`src/rtl/rms_pkg.sv`:
```
// rms_pkg: shared types and constants for the streaming RMS engine.
//   state_t    - controller states (ACCUM, DIV, SQRT, DONE)
//   calc_accw  - accumulator / dividend width for a given sample width and window
//   RST_*      - register values restored by the asynchronous reset
package rms_pkg;

   typedef enum logic [1:0] {ACCUM, DIV, SQRT, DONE} state_t;

   localparam state_t RST_STATE     = ACCUM;
   localparam logic   RST_OUT_VALID = 1'b0;
   localparam logic   RST_BUSY      = 1'b0;

   // Sum of N squares of WIDTH-bit samples needs 2*WIDTH + clog2(N) bits.
   function automatic int calc_accw(input int width, input int n);
      return 2 * width + $clog2(n);
   endfunction

endpackage

```
`src/rtl/rms_stream_if.sv`:
```
// rms_stream_if: sample input and result output handshakes of rms_stream.
//   in_valid/in_data/in_ready - sample stream (producer -> engine)
//   flush                     - discard the partial window
//   out_valid/out_rms/out_ready - result stream (engine -> consumer)
//   busy                      - engine is dividing, rooting or holding a result
// master: the side that drives samples and consumes results; slave: the engine.
interface rms_stream_if #(parameter int WIDTH = 4);
   logic             in_valid;
   logic [WIDTH-1:0] in_data;
   logic             in_ready;
   logic             flush;
   logic             out_valid;
   logic [WIDTH-1:0] out_rms;
   logic             out_ready;
   logic             busy;

   modport master (output in_valid, in_data, flush, out_ready,
                   input  in_ready, out_valid, out_rms, busy);
   modport slave  (input  in_valid, in_data, flush, out_ready,
                   output in_ready, out_valid, out_rms, busy);
endinterface

```
`src/rtl/isqrt_iter.sv`:
```
// isqrt_iter: digit-by-digit integer square root, one root bit per cycle, MSB first.
//   clk, rst_n - clock, asynchronous active-low reset
//   start      - one-cycle pulse; radicand is sampled and the first bit computed on this edge
//   radicand   - 2*WIDTH-bit unsigned operand
//   done       - one-cycle pulse after the WIDTH-th bit has been produced
//   root       - floor(sqrt(radicand)), valid from done until the next start
module isqrt_iter #(
   parameter int WIDTH = 4
) (
   input  logic               clk,
   input  logic               rst_n,
   input  logic               start,
   input  logic [2*WIDTH-1:0] radicand,
   output logic               done,
   output logic [WIDTH-1:0]   root
);
   localparam int IW = $clog2(WIDTH);

   logic [2*WIDTH-1:0] x_q, x_src, x_nxt;
   logic [WIDTH+1:0]   rem_q, rem_src, rem_nxt;
   logic [WIDTH-1:0]   root_q, root_src, root_nxt;
   logic [WIDTH+3:0]   cand, trial;
   logic               take, active;
   logic [IW-1:0]      it;

   // The start edge already performs iteration 1 from the fresh operand, so the
   // whole root takes exactly WIDTH edges.
   always_comb begin
      // NOTE: every signal gets a value on entry, so no path can infer a latch.
      rem_src  = start ? '0 : rem_q;
      root_src = start ? '0 : root_q;
      x_src    = start ? radicand : x_q;
      cand     = {rem_src, x_src[2*WIDTH-1 -: 2]};
      trial    = {2'b00, root_src, 2'b01};
      take     = (cand >= trial);
      rem_nxt  = take ? (WIDTH+2)'(cand - trial) : (WIDTH+2)'(cand);
      root_nxt = WIDTH'({root_src, take});
      x_nxt    = x_src << 2;
   end

   always_ff @(posedge clk or negedge rst_n) begin
      if (!rst_n) begin
         x_q    <= '0;
         rem_q  <= '0;
         root_q <= '0;
         active <= 1'b0;
         it     <= '0;
         done   <= 1'b0;
      end else begin
         done <= 1'b0;
         if (start || active) begin
            x_q    <= x_nxt;
            rem_q  <= rem_nxt;
            root_q <= root_nxt;
         end
         if (start) begin
            active <= 1'b1;
            it     <= IW'(1);
         end else if (active) begin
            it <= it + IW'(1);
            if (it == IW'(WIDTH - 1)) begin
               active <= 1'b0;
               done   <= 1'b1;
            end
         end
      end
   end

   assign root = root_q;

endmodule

```
`src/rtl/rms_stream.sv`:
```
// rms_stream: windowed RMS engine, out_rms = floor(sqrt(floor(sum(x^2) / N))).
//   clk, rst_n - clock, asynchronous active-low reset
//   bus        - rms_stream_if slave: sample handshake in, result handshake out,
//                flush (drops the partial window, ignored while computing), busy
// Squares are accumulated in ACCUM; a restoring divider by the constant N runs
// ACCW cycles in DIV; isqrt_iter runs WIDTH cycles in SQRT; DONE holds the result.
module rms_stream
   import rms_pkg::*;
#(
   parameter int WIDTH = 4,
   parameter int N     = 5
) (
   input  logic     clk,
   input  logic     rst_n,
   rms_stream_if.slave bus
);
   localparam int ACCW = calc_accw(WIDTH, N);
   localparam int CW   = $clog2(N + 1);
   localparam int DCW  = $clog2(ACCW);

   state_t           state, state_nxt;
   logic [ACCW-1:0]  acc, quo, rem, rem_nxt, sq;
   logic [ACCW:0]    rem_sh;
   logic [CW-1:0]    cnt;
   logic [DCW-1:0]   dcnt;
   logic             accept, last_sample, div_last, q_bit;
   logic             sq_start, sq_done;
   logic [WIDTH-1:0] root, out_rms_q;
   logic             out_valid_q, busy_q;

   assign bus.in_ready = (state == ACCUM);
   assign accept       = bus.in_valid && (state == ACCUM);
   assign sq           = ACCW'(bus.in_data) * ACCW'(bus.in_data);
   assign last_sample  = (cnt == CW'(N - 1));
   assign div_last     = (dcnt == DCW'(ACCW - 1));

   // One restoring step: the remainder stays below N, so rem_sh < 2N.
   assign rem_sh  = {rem, quo[ACCW-1]};
   assign q_bit   = (rem_sh >= (ACCW+1)'(N));
   assign rem_nxt = q_bit ? ACCW'(rem_sh - (ACCW+1)'(N)) : ACCW'(rem_sh);

   always_ff @(posedge clk or negedge rst_n) begin
      if (!rst_n) state <= RST_STATE;
      else        state <= state_nxt;
   end

   always_comb begin
      state_nxt = state;
      unique case (state)
         ACCUM: if (accept && !bus.flush && last_sample) state_nxt = DIV;
         DIV:   if (div_last)                            state_nxt = SQRT;
         SQRT:  if (sq_done)                             state_nxt = DONE;
         DONE:  if (bus.out_ready)                       state_nxt = ACCUM;
         default:                                        state_nxt = RST_STATE;
      endcase
   end

   always_ff @(posedge clk or negedge rst_n) begin
      if (!rst_n) begin
         acc         <= '0;
         cnt         <= '0;
         quo         <= '0;
         rem         <= '0;
         dcnt        <= '0;
         sq_start    <= 1'b0;
         out_valid_q <= RST_OUT_VALID;
         out_rms_q   <= '0;
         busy_q      <= RST_BUSY;
      end else begin
         // NOTE: non-blocking assignments keep every register update here reading
         // the pre-edge values, independent of statement order.
         sq_start    <= 1'b0;
         busy_q      <= (state_nxt != ACCUM);
         out_valid_q <= (state_nxt == DONE);
         unique case (state)
            ACCUM: begin
               // flush outranks a sample offered in the same cycle
               if (bus.flush) begin
                  acc <= '0;
                  cnt <= '0;
               end else if (accept) begin
                  if (last_sample) begin
                     quo  <= acc + sq;
                     rem  <= '0;
                     dcnt <= '0;
                     cnt  <= '0;
                  end else begin
                     acc <= acc + sq;
                     cnt <= cnt + CW'(1);
                  end
               end
            end
            DIV: begin
               quo  <= {quo[ACCW-2:0], q_bit};
               rem  <= rem_nxt;
               dcnt <= dcnt + DCW'(1);
               // the root starts one edge later, once the last quotient bit is in
               if (div_last) sq_start <= 1'b1;
            end
            SQRT: if (sq_done) out_rms_q <= root;
            DONE: if (bus.out_ready) acc <= '0;
            default: ;
         endcase
      end
   end

   // The quotient never exceeds (2^WIDTH-1)^2, so its low 2*WIDTH bits are the mean.
   isqrt_iter #(.WIDTH(WIDTH)) u_isqrt (
      .clk      (clk),
      .rst_n    (rst_n),
      .start    (sq_start),
      .radicand (quo[2*WIDTH-1:0]),
      .done     (sq_done),
      .root     (root)
   );

   assign bus.out_valid = out_valid_q;
   assign bus.out_rms   = out_rms_q;
   assign bus.busy      = busy_q;

endmodule
```
`src/flat_wrapper.sv`:
```
// flat-port wrapper written by rule: the top's interface ports become plain ports
module rms_stream_flat import rms_pkg::*;
#(
   parameter int WIDTH = 4,
   parameter int N     = 5
)
  (clk, rst_n, bus_in_valid, bus_in_data, bus_flush, bus_out_ready, bus_in_ready, bus_out_valid, bus_out_rms, bus_busy);
  rms_stream_if #(.WIDTH(WIDTH)) bus_i ();
  input  logic clk;
  input  logic rst_n;
  input wire logic [$bits(bus_i.in_valid)-1:0] bus_in_valid;
  input wire logic [$bits(bus_i.in_data)-1:0] bus_in_data;
  input wire logic [$bits(bus_i.flush)-1:0] bus_flush;
  input wire logic [$bits(bus_i.out_ready)-1:0] bus_out_ready;
  output wire logic [$bits(bus_i.in_ready)-1:0] bus_in_ready;
  output wire logic [$bits(bus_i.out_valid)-1:0] bus_out_valid;
  output wire logic [$bits(bus_i.out_rms)-1:0] bus_out_rms;
  output wire logic [$bits(bus_i.busy)-1:0] bus_busy;
  assign bus_i.in_valid = bus_in_valid;
  assign bus_i.in_data = bus_in_data;
  assign bus_i.flush = bus_flush;
  assign bus_i.out_ready = bus_out_ready;
  assign bus_in_ready = bus_i.in_ready;
  assign bus_out_valid = bus_i.out_valid;
  assign bus_out_rms = bus_i.out_rms;
  assign bus_busy = bus_i.busy;
  rms_stream #(.WIDTH(WIDTH), .N(N)) u_core (.clk(clk), .rst_n(rst_n), .bus(bus_i));
endmodule
```
`config.mk`:
```
export PLATFORM = asap7
export DESIGN_NAME = rms_stream_flat
export DESIGN_NICKNAME = d
export VERILOG_FILES = /design/src/rtl/rms_pkg.sv /design/src/rtl/rms_stream_if.sv /design/src/rtl/isqrt_iter.sv /design/src/rtl/rms_stream.sv /design/src/flat_wrapper.sv
export SDC_FILE = /design/constraint.sdc
export NUM_CORES = 1
export LEC_CHECK = 0
export BUFFER_PORTS_ARGS = -buffer_cell BUFx2_ASAP7_75t_R
export CAP_MARGIN = 20
export CELL_PAD_IN_SITES_DETAIL_PLACEMENT = 0
export CELL_PAD_IN_SITES_GLOBAL_PLACEMENT = 1
export CORE_ASPECT_RATIO = 1.2
export CORE_UTILIZATION = 36
export CORNER = WC
export CTS_CLUSTER_DIAMETER = 10
export CTS_CLUSTER_SIZE = 40
export DETAILED_ROUTE_END_ITERATION = 12
export GPL_TIMING_DRIVEN = 0
export PLACE_DENSITY = 0.62
export SETUP_SLACK_MARGIN = 40.0
export SYNTH_ARGS = -nofsm -noshare
export SYNTH_HDL_FRONTEND = slang
export SYNTH_SLANG_ARGS = --single-unit
```
`constraint.sdc`:
```
# times in ps, capacitances in fF
create_clock -name clk -period 1260 [get_ports clk]
set_clock_uncertainty 5 [all_clocks]
set_input_delay 189 -clock clk [delete_from_list [all_inputs] [get_ports clk]]
set_output_delay 189 -clock clk [all_outputs]
set_load 0.5 [all_outputs]
```
Yosys cells after proc, flatten, opt, wreduce, memory -nomap -nowiden

Cells that the tools add are included.

Output and inout bits: 7
Logic and storage cells: 93
Register bits: 69

Add/sub/neg operators: 6
Reduce and logical (&&, ||, !) cells: 15
Muxes and demuxes: 40
Order comparisons: 2
Eq/ne operators: 13
Multiply operators: 1

Operator list:

| cell                                                  | count |
|---|---|
| 2-to-1 mux 11 bit                                     | 11 |
| case mux 11 bit (2 select lines)                      | 3 |
| 2-to-1 mux 4 bit                                      | 4 |
| >= comparator 12 x 3 -> 1 bit (second input constant) | 1 |
| 2-to-1 mux 2 bit                                      | 6 |
| 2-to-1 mux 6 bit                                      | 2 |
| adder 11 x 8 -> 11 bit                                | 1 |
| subtractor 11 x 3 -> 11 bit (second input constant)   | 1 |
| nonzero test 2 bit                                    | 5 |
| 2-to-1 mux 3 bit                                      | 3 |
| == test 2 bit (second input constant)                 | 4 |
| >= comparator 8 x 6 -> 1 bit                          | 1 |
| multiplier 4 x 4 -> 8 bit                             | 1 |
| 2-to-1 mux 1 bit                                      | 8 |
| 2-to-1 mux 8 bit                                      | 1 |
| case mux 2 bit (4 select lines)                       | 1 |
| case mux 4 bit (2 select lines)                       | 1 |
| AND reduction 4 bit                                   | 2 |
| subtractor 6 bit                                      | 1 |
| adder 4 x 1 -> 4 bit (second input constant)          | 1 |
| == test 4 bit (second input constant)                 | 1 |
| != test 2 x 1 -> 1 bit (second input constant)        | 2 |
| != test 2 bit (second input constant)                 | 2 |
| AND reduction 2 bit                                   | 2 |
| other kinds (10)                                      | 12 |

Longest topological paths before layout

Gate-level depths: netlist of the first run.

Depth in word-level cells: 7
Mapped depth: 13
Mapped depth without buffers: 11

Modules after synthesis

Synthesis of the first run repeated with hierarchy kept, for this count alone.

Cell total of the unflattened synthesis: 486
Area, all modules: 67.841 µm²

By module, submodules not included:

| module     | area an instance (µm²) | cells an instance | times used |
|---|---|---|---|
| rms_stream | 45.198                 | 319               | 1 |
| isqrt_iter | 22.643                 | 167               | 1 |

Worst setup path before layout of the first run

OpenSTA, ideal clock, no wires.

Path type: input-to-reg
From: input port bus_in_data[1]
To: register u_core.acc[10]
Cell stages on the path: 13
Required time: 1220.9 ps
Library setup time: 34.1 ps
Buffers on the path: 2
Setup slack: 493.6 ps
Data arrival time: 727.2 ps
Cells stage by stage: BUFx6f INVx1 AND2x2 FAx1 INVx1 FAx1 NAND2x1 AO31x2 AND5x1 OR4x1 BUFx6f AND4x1 OR3x1

Longest elaborated chain between the ends: 6

RTL lines:

| what                             | line               | RTL |
|---|---|---|
| from (decl)                      | flat_wrapper.sv:12 | `input wire logic [$bits(bus_i.in_data)-1:0] bus_in_data;` |
| multiplier 4 x 4 -> 8 bit        | rms_stream.sv:33   | `assign sq = ACCW'(bus.in_data) * ACCW'(bus.in_data);` |
| adder 11 x 8 -> 11 bit           | rms_stream.sv:88   | `acc <= acc + sq;` |
| 2-to-1 mux 11 bit                | rms_stream.sv:82   | `if (last_sample) begin` |
| 2-to-1 mux 11 bit                | rms_stream.sv:81   | `end else if (accept) begin` |
| 2-to-1 mux 11 bit                | rms_stream.sv:78   | `if (bus.flush) begin` |
| case mux 11 bit (2 select lines) | rms_stream.sv:75   | `unique case (state)` |
| to (signal assigned)             | rms_stream.sv:88   |  |
| to (decl)                        | rms_stream.sv:22   | `logic [ACCW-1:0] acc, quo, rem, rem_nxt, sq;` |

Every way passes these cells. The select of a mux whose other input is x is not followed.
A chain may end at the register's enable or synchronous reset.

Worst setup path in the final report of the first run

From: input port bus_in_data[2]
To: register u_core.quo[10]

Longest elaborated chain between the ends: 6

RTL lines:

| what                             | line             | RTL |
|---|---|---|
| multiplier 4 x 4 -> 8 bit        | rms_stream.sv:33 |  |
| adder 11 x 8 -> 11 bit           | rms_stream.sv:83 | `quo <= acc + sq;` |
| 2-to-1 mux 11 bit                | rms_stream.sv:82 |  |
| 2-to-1 mux 11 bit                | rms_stream.sv:81 |  |
| 2-to-1 mux 11 bit                | rms_stream.sv:78 |  |
| case mux 11 bit (2 select lines) | rms_stream.sv:75 |  |
| to (signal assigned)             | rms_stream.sv:83 |  |
| to (signal assigned)             | rms_stream.sv:94 | `quo <= {quo[ACCW-2:0], q_bit};` |
| to (decl)                        | rms_stream.sv:22 |  |

Every way passes these cells. The select of a mux whose other input is x is not followed.

==> results.toml, run 1 <==
[clock_tree]
cts_resized = 0
cts_made_buffers = 9
tritoncts = "built"
cts_setup_buffers = 0
cts_max_path_buffers = 2
cts.sinks = 69
clk_latency_ps = 92
hold_buffers = 0
clk_pin_slew_worst_paths_ps = 34
cts_root_buf = "BUFx4"
cts_max_level = 3

[synthesis]
syn_avg_cell_area_sq_um = 0.1379
synthCells = 467
synth_common_cells = "DFFASRHQNx1, INVx1, AO21x1"
async_flop_share = 1.000
synth_cell_type_count = 35
yosysSeqAreaShare = 0.4063
ys_ff_latch = 69
ys_warn_count = 1
synth_most_common_cell = "DFFASRHQNx1"
synth_top_cell_by_area = "DFFASRHQNx1"
synth_top_area_share = 0.4063
synth.area.top_cells = "DFFASRHQNx1, AO21x1, NAND2x1, INVx1, AND3x1"
netlist_area_sq_um = 64.39
ys_dominant_reg_cell = "DFFASRHQNx1"

[pwr]
pwr-share-clk = 0.450
ir_drop_v = 0.0003722
seq_power_share = 0.417
leakagePower_uw = 0.8541
share_comb_of_total_power = 0.133
intPower_uw = 53.70
p_per_area_nw_per_um2 = 1079
sw_frac_of_total = 0.3132
switching_power_uw = 24.88

[timing]
fmax_mhz = 1359
rsz0062_at_grt = "no"
slew_headroom = 0.5913
period_needed_ps = 735.6
maxSlewViolCount = 0
hold_slack_ps = 77.17
tightest_slew_ps = 130.8
hold_violations = 0
finalCritPeriodShare = 0.5838
fin_ws_ps = 524.4
setup_viol = 0
setup_tns_ps = 0

[worst_setup_path]
rr_worst_depth = 12
critPathLaunchType = "input port"
cp.arrival_ps = 794
cp_cell_sequence = "BUFx2 > BUFx3 > AND2x2 > FAx1 > INVx1 > FAx1 > NAND2x1 > AO31x2 > AND5x1 > OR4x1 > BUFx6f > AND4x1 > OR3x1"
critPathBufInv = 4
max_stage_delay_ps = 119
critPathTopFamily = "simple AND/OR/NAND/NOR gates"
critical_path_class = "in -> reg"
crit_end = "u_core.quo[10]$_DFFE_PN0P_"
cp_max_fo = 10
cp-startpoint = "bus_in_data[2]"
crit_path_frequent_cell = "FAx1"
regToRegStartpoint = "u_core.acc[0]$_DFFE_PN0P_"
cp.required_ps = 1318
end_kind = "register"
slowest_stage = "FAx1"
timing.rr.end = "u_core.quo[10]$_DFFE_PN0P_"
r2r_slack_ps = 599
cp.depth = 13

[drt]
ant_nets = 0
drt_first_iter_violations = 135
drc_errors = 0
vias_per_cell = 6.543
m3_length_um = 654
vias = 4384
totalWireLength_um = 1240
wl_m4_um = 67
routedWlPerCell_um = 1.851
first_pass_iters = 4
wl_m2_um = 498

[die]
io_pins = 16
rows = 53
die_h_um = 16.65
die-area_sq_um = 236.6
initial_core_util = 0.3703
die_w_um = 14.21
coreArea_sq_um = 173.9

[placement]
pre_cts_ws_ps = 421.9
port_buffers = 12
dpl.hpwl_um = 915.2
placed_cells = 655
gp_congestion = 0.5496

[hold_path]
hp-class = "reg -> reg"
min-delay-start = "u_core.u_isqrt.rem_q[4]$_DFFE_PN0P_"

[cells_and_area]
syn_to_final_growth_pct = 14.33
diodes = 0
fin_cells = 670
final_util = 0.4234
final_nets = 572
drive_gt1_frac = 0.2713

[grt]
grt_overflow = 0
grt_max_degree = 30
track_usage = 0.06633
grt_first_pass_wirelength_um = 1993
grt_pass1_vias = 4011

[status]
outcome = "complete, no violations"

[run]
max_cap_violations = 0
-- sequential cells by signal, summed over array words and instances (netlist names), 2 cells and up --
signal and flops:
u_core.acc 11, u_core.bus.out_rms 4, u_core.cnt 3, u_core.dcnt 4, u_core.quo 11, u_core.rem 11
u_core.state 2, u_core.u_isqrt.it 2, u_core.u_isqrt.rem_q 6, u_core.u_isqrt.root 4, u_core.u_isqrt.x_q 6
-- per-layer routing --
layer  part of all wire  vias to the layer above  global-route usage
M2                 0.40                     2528              0.1519
M4                0.054                       18             0.01781
M5                0.016                        0             0.01458
M1                    -                     1695                   -
M7                    0                        -                   0
M6                    0                        0                   0
M3                 0.53                      143              0.1385
-- power by group through the flow --
stage | sequential, uW | clock [uW] | combinational [uW]
after global routing | 33.1 | 38.6 | 11.2
after global placement | 34.3 | 0 | 10.0
final | 33.2 | 35.8 | 10.5
after CTS | 33.1 | 36.6 | 10.6
after detailed placement | 34.2 | 0 | 10.6
after floorplan | 34.2 | 0 | 8.07
-- how the worst min path moves through the flow --
| stage | to | cells past startpoint |
|---|---|---|
| after floorplan | u_core.u_isqrt.rem_q[4]$_DFFE_PN0P_ | 1 |
| after CTS | u_core.u_isqrt.rem_q[4]$_DFFE_PN0P_ | 1 |
| after detailed placement | u_core.rem[10]$_DFFE_PN0P_ | 1 |
| after global placement | u_core.u_isqrt.rem_q[4]$_DFFE_PN0P_ | 1 |
| final | u_core.u_isqrt.rem_q[4]$_DFFE_PN0P_ | 1 |
| after global routing | u_core.u_isqrt.rem_q[4]$_DFFE_PN0P_ | 1 |
-- final cells by class --
type | count | area, sq um
Buffer | 35 | 2.799
Clock buffer | 11 | 1.327
Clock inverter | 4 | 0.3645
Fill cell | 917 | 100.3
Inverter | 60 | 2.624
Multi-Input combinational cell | 302 | 32.76
Sequential cell | 69 | 26.16
Tap cell | 106 | 3.091
Tie cell | 69 | 3.018
Timing Repair Buffer | 14 | 1.473
-- through the flow --
stage               total power (uW)  cell area [sq um]
floorplan                      42.27              67.36
global placement               44.27              71.33
detailed placement             44.74              71.92
CTS                            80.30              73.61
global route                   82.89              73.61
finish                         79.43              73.61
-- placed cells by master (no fill, tap or decap), types with 16 or more instances in the layout --
master,n
NOR2x1,20
OAI21x1,17
NAND2x1,32
DFFASRHQNx1,69
AND3x1,27
OA21x2,17
TIEHIx1,69
BUFx2,41
AO21x1,40
INVx1,60
OR3x1,20
AND2x2,16
OA211x2,16
-- logic make-up (layout without fill, tap and decap cells) --
| family | after synthesis | in the layout | synth area share |
|---|---|---|---|
| other cells | 1 | 69 | 0.0006793 |
| simple gates | 140 | 140 | 0.1975 |
| buf+inv | 95 | 124 | 0.08424 |
| flops | 69 | 69 | 0.4063 |
| compound gates | 128 | 128 | 0.2253 |
| fa+ha+maj | 5 | 5 | 0.01359 |
| xor+xnor | 29 | 29 | 0.07246 |
Power figures use the tool's default switching activity.
==> run 2, diff against run 1 <==
--- a/config.mk
+++ b/config.mk
@@ -16,7 +16,7 @@
 export CTS_CLUSTER_SIZE = 40
 export DETAILED_ROUTE_END_ITERATION = 12
 export GPL_TIMING_DRIVEN = 0
-export PLACE_DENSITY = 0.62
+export PLACE_DENSITY = 0.64
 export SETUP_SLACK_MARGIN = 40.0
 export SYNTH_ARGS = -nofsm -noshare
 export SYNTH_HDL_FRONTEND = slang
==> constraint.sdc (replaced) <==
# times in ps, capacitances in fF
create_clock -name clk -period 610 [get_ports clk]
set_clock_uncertainty 5 [all_clocks]
set_input_delay 91.5 -clock clk [delete_from_list [all_inputs] [get_ports clk]]
set_output_delay 91.5 -clock clk [all_outputs]
set_load 0.5 [all_outputs]
==> results.toml, run 2 (synthesized netlist as in run 1, its figures left out) <==
[status]
outcome = "finished, violations left"
violations = "negative setup slack"

[cells_and_area]
reg_top3 = "u_core.acc x11, u_core.quo x11, u_core.rem x11"
seq_area_sq_um = 26.16
multi_input_comb_area_sq_um = 32.88
final_cell_mix = "DFFASRHQNx1, TIEHIx1, INVx1"
syn_to_final_growth_pct = 16.55
diodes = 0
final_util = 0.4316
fin_cells = 684
fillers = 907
final_area_sq_um = 75.04
drive_gt1_frac = 0.2924
final_nets = 585

[timing]
period_needed_ps = 625.3
slew_headroom = 0.5824
tightest_slew_ps = 133.6
rsz0062_at_grt = "yes"
fmax_mhz = 1599
maxSlewViolCount = 0
hold_violations = 0
fin_ws_ps = -15.30
setup_viol = 4
finalCritPeriodShare = 1.025

[pwr]
p_total_uw = 164.6
leakagePower_uw = 0.8841
ir_drop_v = 0.0007241
p_per_area_nw_per_um2 = 2194

[run]
max_cap_violations = 0

[clock_tree]
cts_root_buf = "BUFx4"
tritoncts = "built"
cts_max_path_buffers = 2
cts_made_buffers = 9
clk_latency_ps = 93
cts_max_level = 3
clk_pin_slew_worst_paths_ps = 37
cts.sinks = 69

[worst_setup_path]
critPathLaunchType = "register"
end_kind = "register"
r2r_slack_ps = -15
rr_worst_depth = 12
cp.required_ps = 669
timing.rr.end = "u_core.quo[10]$_DFFE_PN0P_"
critical_path_class = "reg -> reg"
cp-startpoint = "u_core.acc[0]$_DFFE_PN0P_"
cp_max_fo = 7
cp.arrival_ps = 684
regToRegStartpoint = "u_core.acc[0]$_DFFE_PN0P_"

[drt]
ant_nets = 0
drt_first_iter_violations = 63
first_pass_iters = 4
vias = 4436
drc_errors = 0
routedWlPerCell_um = 1.810
vias_per_cell = 6.485
totalWireLength_um = 1238

[die]
coreArea_sq_um = 173.9
io_pins = 16
die-area_sq_um = 236.6
initial_core_util = 0.3703
rows = 53
die_h_um = 16.65
die_w_um = 14.21

[placement]
gp_congestion = 0.5581
post_dp_cell_area_sq_um = 72.35
dpl.hpwl_um = 906.1
port_buffers = 12
placed_cells = 655
pre_cts_ws_ps = -117.6

[hold_path]
hp-class = "in -> async"

[grt]
grt_max_degree = 29
grt_pass1_vias = 4146
grt_first_pass_wirelength_um = 1991
track_usage = 0.06568
grt_overflow = 0
==> run 2: cell count changes in the layout (fill, tap and decap cells not counted), moves of 2 or more <==
cell and change:
INVx1 -2, BUFx2 +13, AND2x4 +2, AND2x2 -2, BUFx3 -2
==> run 2: critical path, stage by stage, from the launching register on <==
cell and delay, ps:
DFFASRHQNx1 97, INVx1 29, NAND2x1 20, OR3x1 50, FAx1 53, FAx1 70
NOR2x1 29, AO31x2 46, AND5x1 55, OR4x1 34, BUFx6f 35, AND4x1 46
OR3x1 26
==> run 2: final cells by class <==
type / instances / share of cell area
Inverter: 60 / 0.03594
Tap cell: 106 / 0.04119
Clock inverter: 4 / 0.004857
Timing Repair Buffer: 27 / 0.03186
Tie cell: 69 / 0.04022
Clock buffer: 12 / 0.01826
Sequential cell: 69 / 0.3486
Multi-Input combinational cell: 302 / 0.4381
Buffer: 35 / 0.04099
==> run 2: routing by layer <==
metal | vias up | part of all wire | routed length (um) | track usage
M2 | 2554 | 0.40 | 501 | 0.1480
M5 | 0 | 0.020 | 25 | 0.01955
M3 | 138 | 0.53 | 656 | 0.1377
M6 | 0 | 0 | 0 | 0
M4 | 21 | 0.043 | 53 | 0.01421
M1 | 1723 | - | - | -
M7 | - | 0 | 0 | 0
==> run 2: timing repair <==
item,4_1_cts,5_1_grt
cloned,0,0
pin swaps,7,3
resized for setup,0,1
setup endpoints to repair,6,8
hold endpoints to repair,9,0
hold buffers,1,0
setup buffers,7,5
==> run 2: report_power, final <==
part / internal (uW) / switching [uW] / total, uW
Clock: 34.4 / 39.4 / 73.8
Combinational: 9.51 / 12.3 / 22.5
Sequential: 68.2 / 0 / 68.3
==> run 2: through the flow <==
step                hold slack (ps)  setup TNS, ps
global placement              77.15         -499.4
CTS                           21.87         -69.85
floorplan                     58.25         -87.10
global route                  21.42         -147.5
detailed placement            76.37         -533.1
finish                        23.48         -43.44
==> run 2: worst max path at each step <==
stage	endpoint	cells past startpoint
6_report	u_core.quo[10]$_DFFE_PN0P_	12
3_5_place_dp	u_core.quo[10]$_DFFE_PN0P_	13
3_3_place_gp	u_core.quo[10]$_DFFE_PN0P_	13
5_1_grt	u_core.quo[10]$_DFFE_PN0P_	12
2_1_floorplan	u_core.quo[10]$_DFFE_PN0P_	13
4_1_cts	u_core.quo[10]$_DFFE_PN0P_	12
==> run 3, diff against run 2 <==
--- a/config.mk
+++ b/config.mk
@@ -18,6 +18,7 @@
 export GPL_TIMING_DRIVEN = 0
 export PLACE_DENSITY = 0.64
 export SETUP_SLACK_MARGIN = 40.0
+export SKIP_CTS_REPAIR_TIMING = 1
 export SYNTH_ARGS = -nofsm -noshare
 export SYNTH_HDL_FRONTEND = slang
 export SYNTH_SLANG_ARGS = --single-unit
==> results.toml, run 3 (synthesized netlist as in run 1, its figures left out) <==
[die]
die_w_um = 14.21
initial_core_util = 0.3703
coreArea_sq_um = 173.9
rows = 53
die_h_um = 16.65
die-area_sq_um = 236.6
io_pins = 16

[worst_setup_path]
cp-startpoint = "u_core.acc[0]$_DFFE_PN0P_"
cp.required_ps = 668
regToRegStartpoint = "u_core.acc[0]$_DFFE_PN0P_"
critPathLaunchType = "register"
timing.rr.end = "u_core.quo[10]$_DFFE_PN0P_"
r2r_slack_ps = -42
cp_max_fo = 7
cp.arrival_ps = 711
critical_path_class = "reg -> reg"
slowest_stage = "DFFASRHQNx1"
rr_worst_depth = 12
critPathTopFamily = "simple AND/OR/NAND/NOR gates"
max_stage_delay_ps = 103
critPathBufInv = 2
end_kind = "register"
cp_cell_sequence = "INVx1 > NAND2x1 > OR3x1 > FAx1 > FAx1 > NAND2x1 > AO31x2 > AND5x1 > OR4x1 > BUFx6f > AND4x1 > OR3x1"

[cells_and_area]
final_nets = 580
syn_to_final_growth_pct = 16.01
drive_gt1_frac = 0.2880
fin_cells = 679
reg_top3 = "u_core.acc x11, u_core.quo x11, u_core.rem x11"
final_cell_mix = "DFFASRHQNx1, TIEHIx1, INVx1"
final_area_sq_um = 74.69
diodes = 0

[timing]
tightest_slew_ps = 131.7
fin_ws_ps = -42.20
maxSlewViolCount = 0
setup_viol = 4
finalCritPeriodShare = 1.069
rsz0062_at_grt = "yes"
fmax_mhz = 1533
slew_headroom = 0.5883
hold_slack_ps = 23.84
hold_violations = 0
period_needed_ps = 652.2
setup_tns_ps = -151.0

[clock_tree]
cts_made_buffers = 9
cts_max_path_buffers = 2
cts.sinks = 69
cts_max_level = 3
cts_root_buf = "BUFx4"
tritoncts = "built"
clk_pin_slew_worst_paths_ps = 37
clk_latency_ps = 93

[grt]
grt_overflow = 0
grt_first_pass_wirelength_um = 1975
track_usage = 0.06529
grt_pass1_vias = 4094
grt_max_degree = 29

[pwr]
pwr-share-clk = 0.448
share_comb_of_total_power = 0.136
p_total_uw = 164.1
ir_drop_v = 0.0007184
seq_power_share = 0.416
leakagePower_uw = 0.8758
switching_power_uw = 51.32
sw_frac_of_total = 0.3127
intPower_uw = 111.9
p_per_area_nw_per_um2 = 2197

[drt]
drt_first_iter_violations = 81
vias_per_cell = 6.445
vias = 4376
first_pass_iters = 4
routedWlPerCell_um = 1.814
ant_nets = 0
drc_errors = 0
totalWireLength_um = 1232

[placement]
placed_cells = 655
dpl.hpwl_um = 906.1
post_dp_cell_area_sq_um = 72.35
port_buffers = 12
gp_congestion = 0.5581

[status]
outcome = "finished, violations left"
violations = "negative setup slack"

[hold_path]
hp-class = "in -> async"

[run]
max_cap_violations = 0
-- run 3: cell types whose count changed in the layout (fill, tap and decap cells not counted), sizes merged --
cell,change
BUF,-5
-- run 3: routing by layer --
metal	vias up	GRT usage	routed length, um
M7	-	0	0
M6	0	0	0
M5	0	0.01955	25
M4	21	0.01438	49
M3	115	0.1363	654
M2	2527	0.1475	502
M1	1713	-	-
-- run 3: power by group through the flow --
stage | clock network [uW] | registers, uW | logic (uW)
global route | 78.8 | 68.2 | 23.6
CTS | 75.6 | 68.3 | 21.8
finish | 73.6 | 68.3 | 22.2
detailed placement | 0 | 70.4 | 21.7
global placement | 0 | 70.6 | 20.6
floorplan | 0 | 70.5 | 16.6
-- run 3: final cells by class --
class / count / area [sq um]
buffer: 35 / 3.076
clock buffer: 12 / 1.371
clock inverter: 4 / 0.3645
fill: 908 / 99.17
inverter: 60 / 2.712
multi-input combinational: 302 / 32.88
sequential: 69 / 26.16
tap: 106 / 3.091
tie: 69 / 3.018
timing repair buffer: 22 / 2.027
-- run 3: worst register-to-register path: stages, from the launching register on --
cell         delay [ps]
DFFASRHQNx1         103
INVx1                30
NAND2x1              29
OR3x1                55
FAx1                 61
FAx1                 68
NAND2x1              35
AO31x2               40
AND5x1               55
OR4x1                34
BUFx6f               35
AND4x1               47
OR3x1                26
-- run 3: through the flow --
stage          utilization  worst slack, ps
6_report            0.4296           -42.20
4_1_cts             0.4261           -65.44
5_1_grt             0.4296           -62.18
3_5_place_dp        0.4161           -117.6
2_1_floorplan            -           -25.54
3_3_place_gp        0.4128           -110.7
-- run 3: worst max path at each step --
stage                                            end  slack (ps)  cells past startpoint
after global placement    u_core.quo[10]$_DFFE_PN0P_        -111                     13
after detailed placement  u_core.quo[10]$_DFFE_PN0P_        -118                     13
after CTS                 u_core.quo[10]$_DFFE_PN0P_         -65                     12
after floorplan           u_core.quo[10]$_DFFE_PN0P_         -26                     13
after global routing      u_core.quo[10]$_DFFE_PN0P_         -62                     12
final                     u_core.quo[10]$_DFFE_PN0P_         -42                     12
